**src/rtl/bcd_stopwatch_ctr.sv**
```systemverilog
// Multi-digit BCD up/down stopwatch counter with tick prescaler, wrap/saturate
// terminal handling, parallel load and lap (display freeze) capture.
module bcd_stopwatch_ctr #(
    parameter int unsigned TICK_DIV   = 500000,
    parameter int unsigned NUM_DIGITS = 4,
    parameter bit          WRAP       = 1'b1
) (
    input  logic                    clk_5MHz,
    input  logic                    reset,
    input  logic                    start_stop,
    input  logic                    clear,
    input  logic                    up_dn,
    input  logic                    load,
    input  logic [4*NUM_DIGITS-1:0] load_val,
    input  logic                    lap,
    output logic [4*NUM_DIGITS-1:0] digits,
    output logic [4*NUM_DIGITS-1:0] display,
    output logic                    running,
    output logic                    tick,
    output logic                    tc,
    output logic                    lap_hold
);

    localparam int unsigned PreW = $clog2(TICK_DIV);
    localparam int unsigned DigW = 4 * NUM_DIGITS;
    localparam logic [PreW-1:0] PreLast = PreW'(TICK_DIV - 1);

    logic [PreW-1:0] pre_q, pre_d;
    logic [DigW-1:0] digits_q, digits_d;
    logic [DigW-1:0] snap_q, snap_d;
    logic            running_q, running_d;
    logic            tick_q, tick_d;
    logic            tc_q, tc_d;
    logic            lap_hold_q, lap_hold_d;

    logic [DigW-1:0] stepped;
    logic [DigW-1:0] clamped;
    logic            at_term;
    logic            next_term;

    // Ripple carry/borrow through the digits; a carry out of the top digit
    // means every digit was at the terminal value for this direction.
    always_comb begin : bcd_step
        logic       carry;
        logic [3:0] d;
        carry     = 1'b1;
        d         = 4'd0;
        stepped   = digits_q;
        next_term = 1'b1;
        for (int unsigned i = 0; i < NUM_DIGITS; i++) begin
            d = digits_q[4*i +: 4];
            if (carry) begin
                if (up_dn) begin
                    if (d >= 4'd9) begin
                        d = 4'd0;
                    end else begin
                        d     = d + 4'd1;
                        carry = 1'b0;
                    end
                end else begin
                    if (d == 4'd0) begin
                        d = 4'd9;
                    end else begin
                        d     = d - 4'd1;
                        carry = 1'b0;
                    end
                end
            end
            stepped[4*i +: 4] = d;
            if (d != (up_dn ? 4'd9 : 4'd0)) begin
                next_term = 1'b0;
            end
        end
        at_term = carry;
    end

    always_comb begin : load_clamp
        clamped = load_val;
        for (int unsigned i = 0; i < NUM_DIGITS; i++) begin
            if (load_val[4*i +: 4] > 4'd9) begin
                clamped[4*i +: 4] = 4'd9;
            end
        end
    end

    always_comb begin : next_state
        pre_d      = pre_q;
        digits_d   = digits_q;
        snap_d     = snap_q;
        running_d  = running_q ^ start_stop;
        tick_d     = 1'b0;
        tc_d       = 1'b0;
        lap_hold_d = lap_hold_q ^ lap;

        if (clear) begin
            pre_d      = '0;
            digits_d   = '0;
            snap_d     = '0;
            running_d  = 1'b0;
            lap_hold_d = 1'b0;
        end else if (load) begin
            digits_d = clamped;
            pre_d    = '0;
        end else if (running_q) begin
            if (pre_q == PreLast) begin
                pre_d  = '0;
                tick_d = 1'b1;
                if (at_term) begin
                    // Saturating mode holds the terminal value but still flags each step
                    tc_d = 1'b1;
                    if (WRAP) begin
                        digits_d = stepped;
                    end
                end else begin
                    digits_d = stepped;
                    if (!WRAP && next_term) begin
                        tc_d      = 1'b1;
                        running_d = 1'b0;
                    end
                end
            end else begin
                pre_d = pre_q + PreW'(1);
            end
        end

        if (!clear && lap && !lap_hold_q) begin
            snap_d = digits_d;
        end
    end

    always_ff @(posedge clk_5MHz or posedge reset) begin
        if (reset) begin
            pre_q      <= '0;
            digits_q   <= '0;
            snap_q     <= '0;
            running_q  <= 1'b0;
            tick_q     <= 1'b0;
            tc_q       <= 1'b0;
            lap_hold_q <= 1'b0;
        end else begin
            pre_q      <= pre_d;
            digits_q   <= digits_d;
            snap_q     <= snap_d;
            running_q  <= running_d;
            tick_q     <= tick_d;
            tc_q       <= tc_d;
            lap_hold_q <= lap_hold_d;
        end
    end

    assign digits   = digits_q;
    assign display  = lap_hold_q ? snap_q : digits_q;
    assign running  = running_q;
    assign tick     = tick_q;
    assign tc       = tc_q;
    assign lap_hold = lap_hold_q;

endmodule

```
**config.mk**
```make
export PLATFORM = ihp-sg13g2
export DESIGN_NAME = bcd_stopwatch_ctr
export DESIGN_NICKNAME = d
export VERILOG_FILES = /design/src/rtl/bcd_stopwatch_ctr.sv
export SDC_FILE = /design/constraint.sdc
export NUM_CORES = 1
export LEC_CHECK = 0
export BUFFER_PORTS_ARGS = -buffer_cell sg13g2_buf_4
export CORE_ASPECT_RATIO = 0.6
export CORE_MARGIN = 25
export CORE_UTILIZATION = 56
export DETAILED_ROUTE_END_ITERATION = 7
export GPL_TIMING_DRIVEN = 1
export PLACE_DENSITY = 0.79
export SLEW_MARGIN = 25
export SYNTH_ARGS = -nofsm -noshare
export SYNTH_HDL_FRONTEND = slang
export SYNTH_SLANG_ARGS = --single-unit
```
**constraint.sdc**
```tcl
create_clock -name clk_5MHz -period 2.1 [get_ports clk_5MHz]
set_input_delay 0.21 -clock clk_5MHz [delete_from_list [all_inputs] [get_ports clk_5MHz]]
set_output_delay 0.21 -clock clk_5MHz [all_outputs]
set_load 0.05 [all_outputs]
```
==> results of run 1 <==
[flip-flops by register name, summed over array words and instances, names as in the netlist]
name      count
snap_q       16
digits       16
lap_hold      1
tc            1
running       1
tick          1
pre_q        19
[worst max-delay path, cell delays in order, from the launching register on]
cell and delay [ns]:
dfrbpq_1 0.21, and3_1 0.20, nand3_1 0.32, nor4_2 0.37
nand3b_1 0.20, a221oi_1 0.24, a21o_1 0.16
[final cells by class]
class / instances / share of cell area
Clock buffer: 9 / 0.0275
Clock inverter: 1 / 0.000704
Inverter: 24 / 0.0169
Multi-Input combinational cell: 345 / 0.459
Sequential cell: 55 / 0.348
Timing Repair Buffer: 99 / 0.148
[power breakdown]
group	switching, mW	total [mW]	internal (mW)
registers	0.0252	1.49	1.47
logic	0.238	0.390	0.152
clock network	0.253	0.570	0.317
total	0.516	2.45	1.94
[worst paths after layout]
kind,cells after the start,endpoint,slack (ns)
hold / removal,2,digits[7],0.19
min in group asynchronous,2,running,0.29
hold reg to reg,2,snap_q[10],0.30
max in group asynchronous,4,digits[14],1.28
setup / recovery,6,snap_q[14],0.29
setup reg to reg,6,snap_q[14],0.29
[cell families (layout without fill, tap and decap cells)]
logic type             after synthesis  count (layout)  share of synthesized area
AND/OR/NAND/NOR                    195             195                      0.260
AO/OA/AOI/OAI                      107             107                      0.162
buffers and inverters               68             133                     0.0728
flip-flops                          55              55                      0.400
multiplexers                        23              23                     0.0623
XOR/XNOR                            20              20                     0.0431
[metrics by stage]
step                hold WS, ns  power, mW   util  setup slack (ns)  instance area, µm²
finish                    0.190       2.45  0.661             0.288                7730
global route              0.175       2.54  0.661             0.138                7730
CTS                       0.180       2.46  0.661             0.321                7730
detailed placement        0.291       1.89  0.643             0.336                7520
global placement          0.292       1.88  0.643             0.469                7520
floorplan                 0.266       1.76      -             0.498                6730
[routing by layer]
metal	wire length, µm	track usage	vias up
Metal1	-	-	1793
Metal2	6900	0.184	1695
Metal3	7860	0.146	108
Metal4	491	0	0
Metal5	0	0	-
[layout by cell type (no fill, tap or decap)]
cell      instances
buf_4            58
a21o_1           12
inv_1            25
nand3_1          14
nand2b_1          7
and4_1            2
nor4_2            2
mux2_1           22
and2_1           19
buf_1            39
dfrbpq_1         55
nor2_1           42
or2_1            10
nand4_1          10
or4_2             2
or3_1             2
buf_8             9
nor4_1           10
a22oi_1          14
or4_1             1
xor2_1           10
a221oi_1          9
mux2_2            1
xnor2_1          10
nand3b_1          2
nor3_1           16
nor2b_1          16
nand2_1          36
buf_2             2
o21ai_1          38
and3_1            4
a21oi_1          34
==> impl_metrics.toml, run 1 <==
[flow_run]
cap_violations = 0

[worst_setup_path]
cp_max_fo = 7
path_class = "flop to flop"
arrival_ns = 1.87
cp-start-kind = "flop"
worstSetupStartpoint = "pre_q[0]"
r2r_start = "pre_q[0]"
endpoint_kind = "flop"
required_ns = 2.16

[min_path]
min-delay-start = "clear"
hold_path_class = "input pin to flop"

[sta]
setup_viol = 0
hold_viol_final = 0
slew_headroom = 0.842
fin_crit_ns = 1.81
fmax_mhz = 552
rsz0062_at_grt = "no"
fin_crit_sh = 0.863
finalClockSkew_ns = 0.00444
worst_pin_slew_ns = 0.396
drv_slew = 0
fanout_violations = 0
setup_tns_ns = 0

[synth]
syn_area_um2 = 6730
synth-seq-cells = 55
synth_cell_types = 32
ys.flop_type = "dfrbpq_1"
synth_top_area_frac = 0.400
synth.area.top_cells = "dfrbpq_1 40%, mux2_1 5.9%, o21ai_1 5.1%, a21oi_1 4.6%, nor2_1 4.5%"
syn-instance-count = 468
yosysMostFrequentCell = "dfrbpq_1"
ys_seq_area_frac = 0.400
yosys_warnings = 1
yosysTopAreaCell = "dfrbpq_1"
yosys-top-cells-count = "55 x dfrbpq_1, 42 x nor2_1, 38 x o21ai_1"
synth.avg_cell_area_um2 = 14.4
synth_fp_nets = 491

[cells_and_area]
multi_input_area_um2 = 3550
n_fill_cell = 603
final_cells = 533
ff_latch_area_um2 = 2690
drive_gt1_frac = 0.139
finalNetCount = 557
syn_to_final_growth_pct = 14.9
antenna_cells = 0

[placement]
place_inst = 523
io_buffers = 58
dp_hpwl_mm = 12.0
place.gp.congestion = 0.513

[route]
wl_mm = 15.3
vias = 3596
dr.pass1.iters = 4
wire_per_inst_um = 28.6
antenna_left = 0
via_per_inst = 6.75
drcViolationCount = 0
drtIter0Drc = 250

[clock_tree]
cts_resized = 0
clockBufferDepth = 2
cts_made_buffers = 9
clock_sinks = 55
cts_root_buffer = "buf_8"
h-tree-depth = 3
postCtsHoldBufs = 0
clk_latency_ns = 0.18
clkTransAtPathRegs_ns = 0.03
postCtsSetupRepairBufs = 0
cts_tree = "built"

[floorplan]
die_area_um2 = 25800
core_um2 = 11700
io_pins = 59
tap_cells = 0
die_h_um = 135
start_util = 0.576
die_x_um = 192
rows = 22

[global_routing]
grt_pass1_wl_mm = 24.1
gr-usage-all-layers = 0.0814
grt_max_degree = 9
antenna_found_initial = 0
grt_overflow = 0
grt_pass1_vias = 3619

[power]
ir_drop_v = 0.00342
p_leak_nw = 294
power.density_nw_per_um2 = 317

[outcome]
outcome = "finished clean"
Note: power is estimated with default switching activity, not from simulation.
==> run 2: changes to the inputs <==
CORE_UTILIZATION = 63   (was 56)
PLACE_DENSITY = 0.88   (was 0.79)
==> run 2 against run 1 <==
Against the previous run: sequential cell count unchanged; sequential share of layout area increased by 0.43 points; first-iteration DRC count increased by 25%; register-to-register slack improved by 0.05 ns; die area decreased by 7.7%; clock-buffer cell count unchanged; sequential power about the same; maximum frequency increased by 2.9%; critical endpoint unchanged.
==> impl_metrics.toml, run 2 (synthesized netlist as in run 1, its figures left out) <==
[power]
power.density_nw_per_um2 = 296
ir_drop_v = 0.00343
p_leak_nw = 196

[min_path]
hold_depth = 2
hold_end = "digits[7]"
hold_path_class = "input pin to flop"
min-delay-start = "clear"

[clock_tree]
cts_tree = "built"
h-tree-depth = 3
clock_sinks = 55
clockBufferDepth = 2
cts_made_buffers = 9
clk_latency_ns = 0.24
postCtsSetupRepairBufs = 0
cts_root_buffer = "buf_4"
cts_resized = 0
postCtsHoldBufs = 0
clkTransAtPathRegs_ns = 0.05

[cells_and_area]
postLayoutCoreUtil = 0.760
syn_to_final_growth_pct = 13.5
largest_reg_flops = 19
final_common_cell = "buf_4"
finalNetCount = 555
final_cells = 531
mostFrequentLayoutCells = "67 x buf_4, 55 x dfrbpq_1, 42 x nor2_1"
drive_gt1_frac = 0.141
antenna_cells = 0
stdcell_area_um2 = 7640
regMostFlops = "pre_q"

[route]
dr.pass1.iters = 5
vias = 3613
top_layer = "Metal5"
dr_wl_metal3_mm = 7.77
antenna_left = 0
drtIter0Drc = 313
wire_per_inst_um = 28.4
drcViolationCount = 0
wl_mm = 15.1
wl_metal4_um = 634
via_per_inst = 6.80
wl_metal2_mm = 6.60

[floorplan]
die_area_um2 = 23900
die_x_um = 183
rows = 20
start_util = 0.670
core_um2 = 10100
io_pins = 59
tap_cells = 0
die_h_um = 130

[worst_setup_path]
required_ns = 2.22
path_class = "flop to flop"
rr_worst_depth = 6
arrival_ns = 1.88
slowest_delay_ns = 0.36
crit_chain = "and3_1 -> nand3_1 -> nor4_2 -> nand3b_1 -> a221oi_1 -> a21o_1"
cp_max_fo = 7
r2r_end = "snap_q[14]"
regToRegSetupSlack_ns = 0.34
cp-start-kind = "flop"
slowest_stage = "nor4_2"
worst-path-buf-inv = 0
r2r_start = "pre_q[0]"
critical_path.top_delay_family = "simple AND/OR/NAND/NOR gates"
endpoint_kind = "flop"

[sta]
drv_slew = 0
slew_headroom = 0.854
worst_pin_slew_ns = 0.365
setup_tns_ns = 0
hold_viol_final = 0
setup_viol = 0
fmax_mhz = 568
fin_crit_ns = 1.76
fanout_violations = 0
rsz0062_at_grt = "no"
finalClockSkew_ns = 0.00941
fin_crit_sh = 0.839

[placement]
place.gp.congestion = 0.533
dpl-instance-area_um2 = 7500
place_inst = 521
dp_hpwl_mm = 12.1
io_buffers = 58

[global_routing]
antenna_found_initial = 0
grt_overflow = 0
grt_max_degree = 9
gr-usage-all-layers = 0.0843
grt_pass1_vias = 3625
grt_pass1_wl_mm = 23.6

[outcome]
outcome = "finished clean"

[flow_run]
cap_violations = 0
-- run 2: how the worst max path moves through the flow --
stage               startpoint    endpoint  slack (ns)  cells past startpoint
global placement      pre_q[0]  snap_q[10]        0.48                      7
global route          pre_q[0]  snap_q[10]        0.21                      7
CTS                   pre_q[0]  snap_q[14]        0.37                      6
detailed placement    pre_q[0]  snap_q[14]        0.39                      6
floorplan            digits[1]   snap_q[4]        0.50                      7
finish                pre_q[0]  snap_q[14]        0.34                      6
-- run 2: per-layer routing --
layer   vias to the layer above  global-route usage
Metal3                      136               0.155
Metal4                        7                   0
Metal2                     1684               0.184
Metal5                        -                   0
Metal1                     1786                   -
-- run 2: cell type report --
| class | instances | area, µm² |
|---|---|---|
| inverters | 24 | 131 |
| repair buffers | 97 | 1130 |
| clock inverters | 1 | 5.44 |
| clock buffers | 9 | 131 |
| fillers | 447 | 2410 |
| multi-input cells | 345 | 3550 |
| flip-flops and latches | 55 | 2690 |
-- run 2: where the power goes --
| part | total [mW] | switching, mW | internal (mW) |
|---|---|---|---|
| clock | 0.385 | 0.225 | 0.160 |
| combinational | 0.389 | 0.237 | 0.152 |
| sequential | 1.49 | 0.0265 | 1.46 |
| total | 2.26 | 0.488 | 1.77 |
-- run 2: through the flow --
stage	setup slack (ns)	hold slack (ns)	total power [mW]
after floorplan	0.498	0.266	1.76
after global placement	0.483	0.293	1.88
after detailed placement	0.393	0.298	1.89
after CTS	0.368	0.114	2.26
after global routing	0.212	0.108	2.33
final	0.339	0.131	2.26
==> run 3: changes to the inputs <==
CORE_UTILIZATION = 53   (was 63)
PLACE_DENSITY = 0.79   (was 0.88)
clock period = 1.51 ns   (was 2.1 ns; I/O delays follow)
==> run 3 against run 2 <==
Against the previous run: worst hold slack worse by 0.0069 ns; clock-buffer cell count increased by 6; utilization fell by 8.8 points; sequential share of layout area shrank 1.9 points; critical path depth grew 1; critical path type unchanged; critical endpoint is now snap_q[10]; largest cell class unchanged; largest power group unchanged.
==> impl_metrics.toml, run 3 (synthesized netlist as in run 1, its figures left out) <==
[route]
via_per_inst = 6.42
antenna_left = 0
dr.pass1.iters = 4
dr_wl_metal3_mm = 8.38
drtIter0Drc = 263
wire_per_inst_um = 27.3
drcViolationCount = 0
wl_metal2_mm = 6.62
wl_mm = 15.6
vias = 3673
wl_metal4_um = 620

[worst_setup_path]
r2r_start = "digits[3]"
arrival_ns = 1.49
regToRegSetupSlack_ns = 0.07
endpoint_kind = "flop"
required_ns = 1.56
path_class = "flop to flop"
worstSetupStartpoint = "digits[3]"
cp-start-kind = "flop"
cp_max_fo = 7
rr_worst_depth = 7

[cells_and_area]
postLayoutCoreUtil = 0.672
stdcell_area_um2 = 8100
finalNetCount = 590
final_common_cell = "buf_1"
regMostFlops = "pre_q"
largest_reg_flops = 19
mostFrequentLayoutCells = "71 x buf_1, 60 x buf_4, 50 x dfrbpq_1"
drive_gt1_frac = 0.163
syn_to_final_growth_pct = 20.3
antenna_cells = 0

[sta]
setup_viol = 0
fanout_violations = 0
slew_headroom = 0.863
layout_setup_ws_ns = 0.0747
fin_crit_ns = 1.44
worst_hold_slack_ns = 0.124
finalClockSkew_ns = 0.00753
fin_crit_sh = 0.951
fmax_mhz = 697
worst_pin_slew_ns = 0.343
hold_viol_final = 0
rsz0062_at_grt = "yes"
drv_slew = 0

[global_routing]
grt_max_degree = 9
grt_pass1_vias = 3802
grt_pass1_wl_mm = 24.8
gr-usage-all-layers = 0.0780
grt_overflow = 0
antenna_found_initial = 0

[clock_tree]
clk_latency_ns = 0.18
postCtsHoldBufs = 0
cts_root_buffer = "buf_8"
clockBufferDepth = 2
cts_tree = "built"
clkTransAtPathRegs_ns = 0.04
cts_made_buffers = 9
clock_sinks = 55
h-tree-depth = 3

[power]
ir_drop_v = 0.00684
p_leak_nw = 291
power.density_nw_per_um2 = 431

[floorplan]
core_um2 = 12100
start_util = 0.558
rows = 22
io_pins = 59
die_x_um = 195
tap_cells = 0
die_area_um2 = 26800
die_h_um = 137

[min_path]
hold_path_class = "input pin to flop"
min-delay-start = "clear"
hold_depth = 2

[placement]
dpl-instance-area_um2 = 7750
place.gp.congestion = 0.528
post-place-ws_ns = -0.00658
dp_hpwl_mm = 12.6
io_buffers = 58

[outcome]
outcome = "finished clean"

[flow_run]
cap_violations = 0
-- run 3: cell types whose count changed in the layout (fill, tap and decap cells not counted), moves of 3 or more --
cell / previous run / this run
buf_1: 36 / 71
buf_8: 0 / 9
buf_4: 67 / 60
dfrbpq_1: 55 / 50
dfrbpq_2: 0 / 5
buf_2: 3 / 7
nor4_1: 10 / 7
nor4_2: 2 / 5
-- run 3: repair_timing --
action / 4_1_cts / 5_1_grt
pin swaps: 0 / 7
setup buffers: 1 / 4
resized for setup: 0 / 10
setup endpoints to repair: 3 / 20
-- run 3: power by group --
group	internal [mW]	total (mW)	switching [mW]
sequential	2.04	2.08	0.0350
combinational	0.218	0.549	0.331
clock	0.486	0.864	0.378
-- run 3: layout make-up --
cell class              count  area (µm²)
clock buffers              15         256
clock inverters             1        5.44
fillers                   624        3960
inverters                  24         131
multi-input cells         345        3600
flip-flops and latches     55        2700
repair buffers            132        1410
-- run 3: path summary, 6_finish.rpt --
kind	to
max	snap_q[10]
min	digits[7]
min in group asynchronous	running
max in group asynchronous	digits[5]
min reg2reg	snap_q[8]
max reg2reg	snap_q[10]
-- run 3: through the flow --
stage | std cells | power (mW) | setup TNS (ns)
2_1_floorplan | 468 | 2.44 | 0
3_3_place_gp | 551 | 2.63 | 0
3_5_place_dp | 551 | 2.64 | -0.00658
4_1_cts | 568 | 3.50 | 0
5_1_grt | 572 | 3.61 | -0.00000799
6_report | 572 | 3.49 | 0
-- run 3: layer usage --
| metal | global-route usage | share of wire | up-vias |
|---|---|---|---|
| Metal4 | 0.00129 | 0.040 | 2 |
| Metal5 | 0 | 0.0014 | - |
| Metal2 | 0.160 | 0.42 | 1704 |
| Metal1 | - | - | 1855 |
| Metal3 | 0.151 | 0.54 | 112 |
-- run 3: worst max-delay path: stages, from the launching register on --
cell and delay [ns]:
dfrbpq_1 0.25, nor4_2 0.23, and2_1 0.15, a22oi_1 0.21
buf_1 0.14, o21ai_1 0.12, a22oi_1 0.10, o21ai_1 0.10
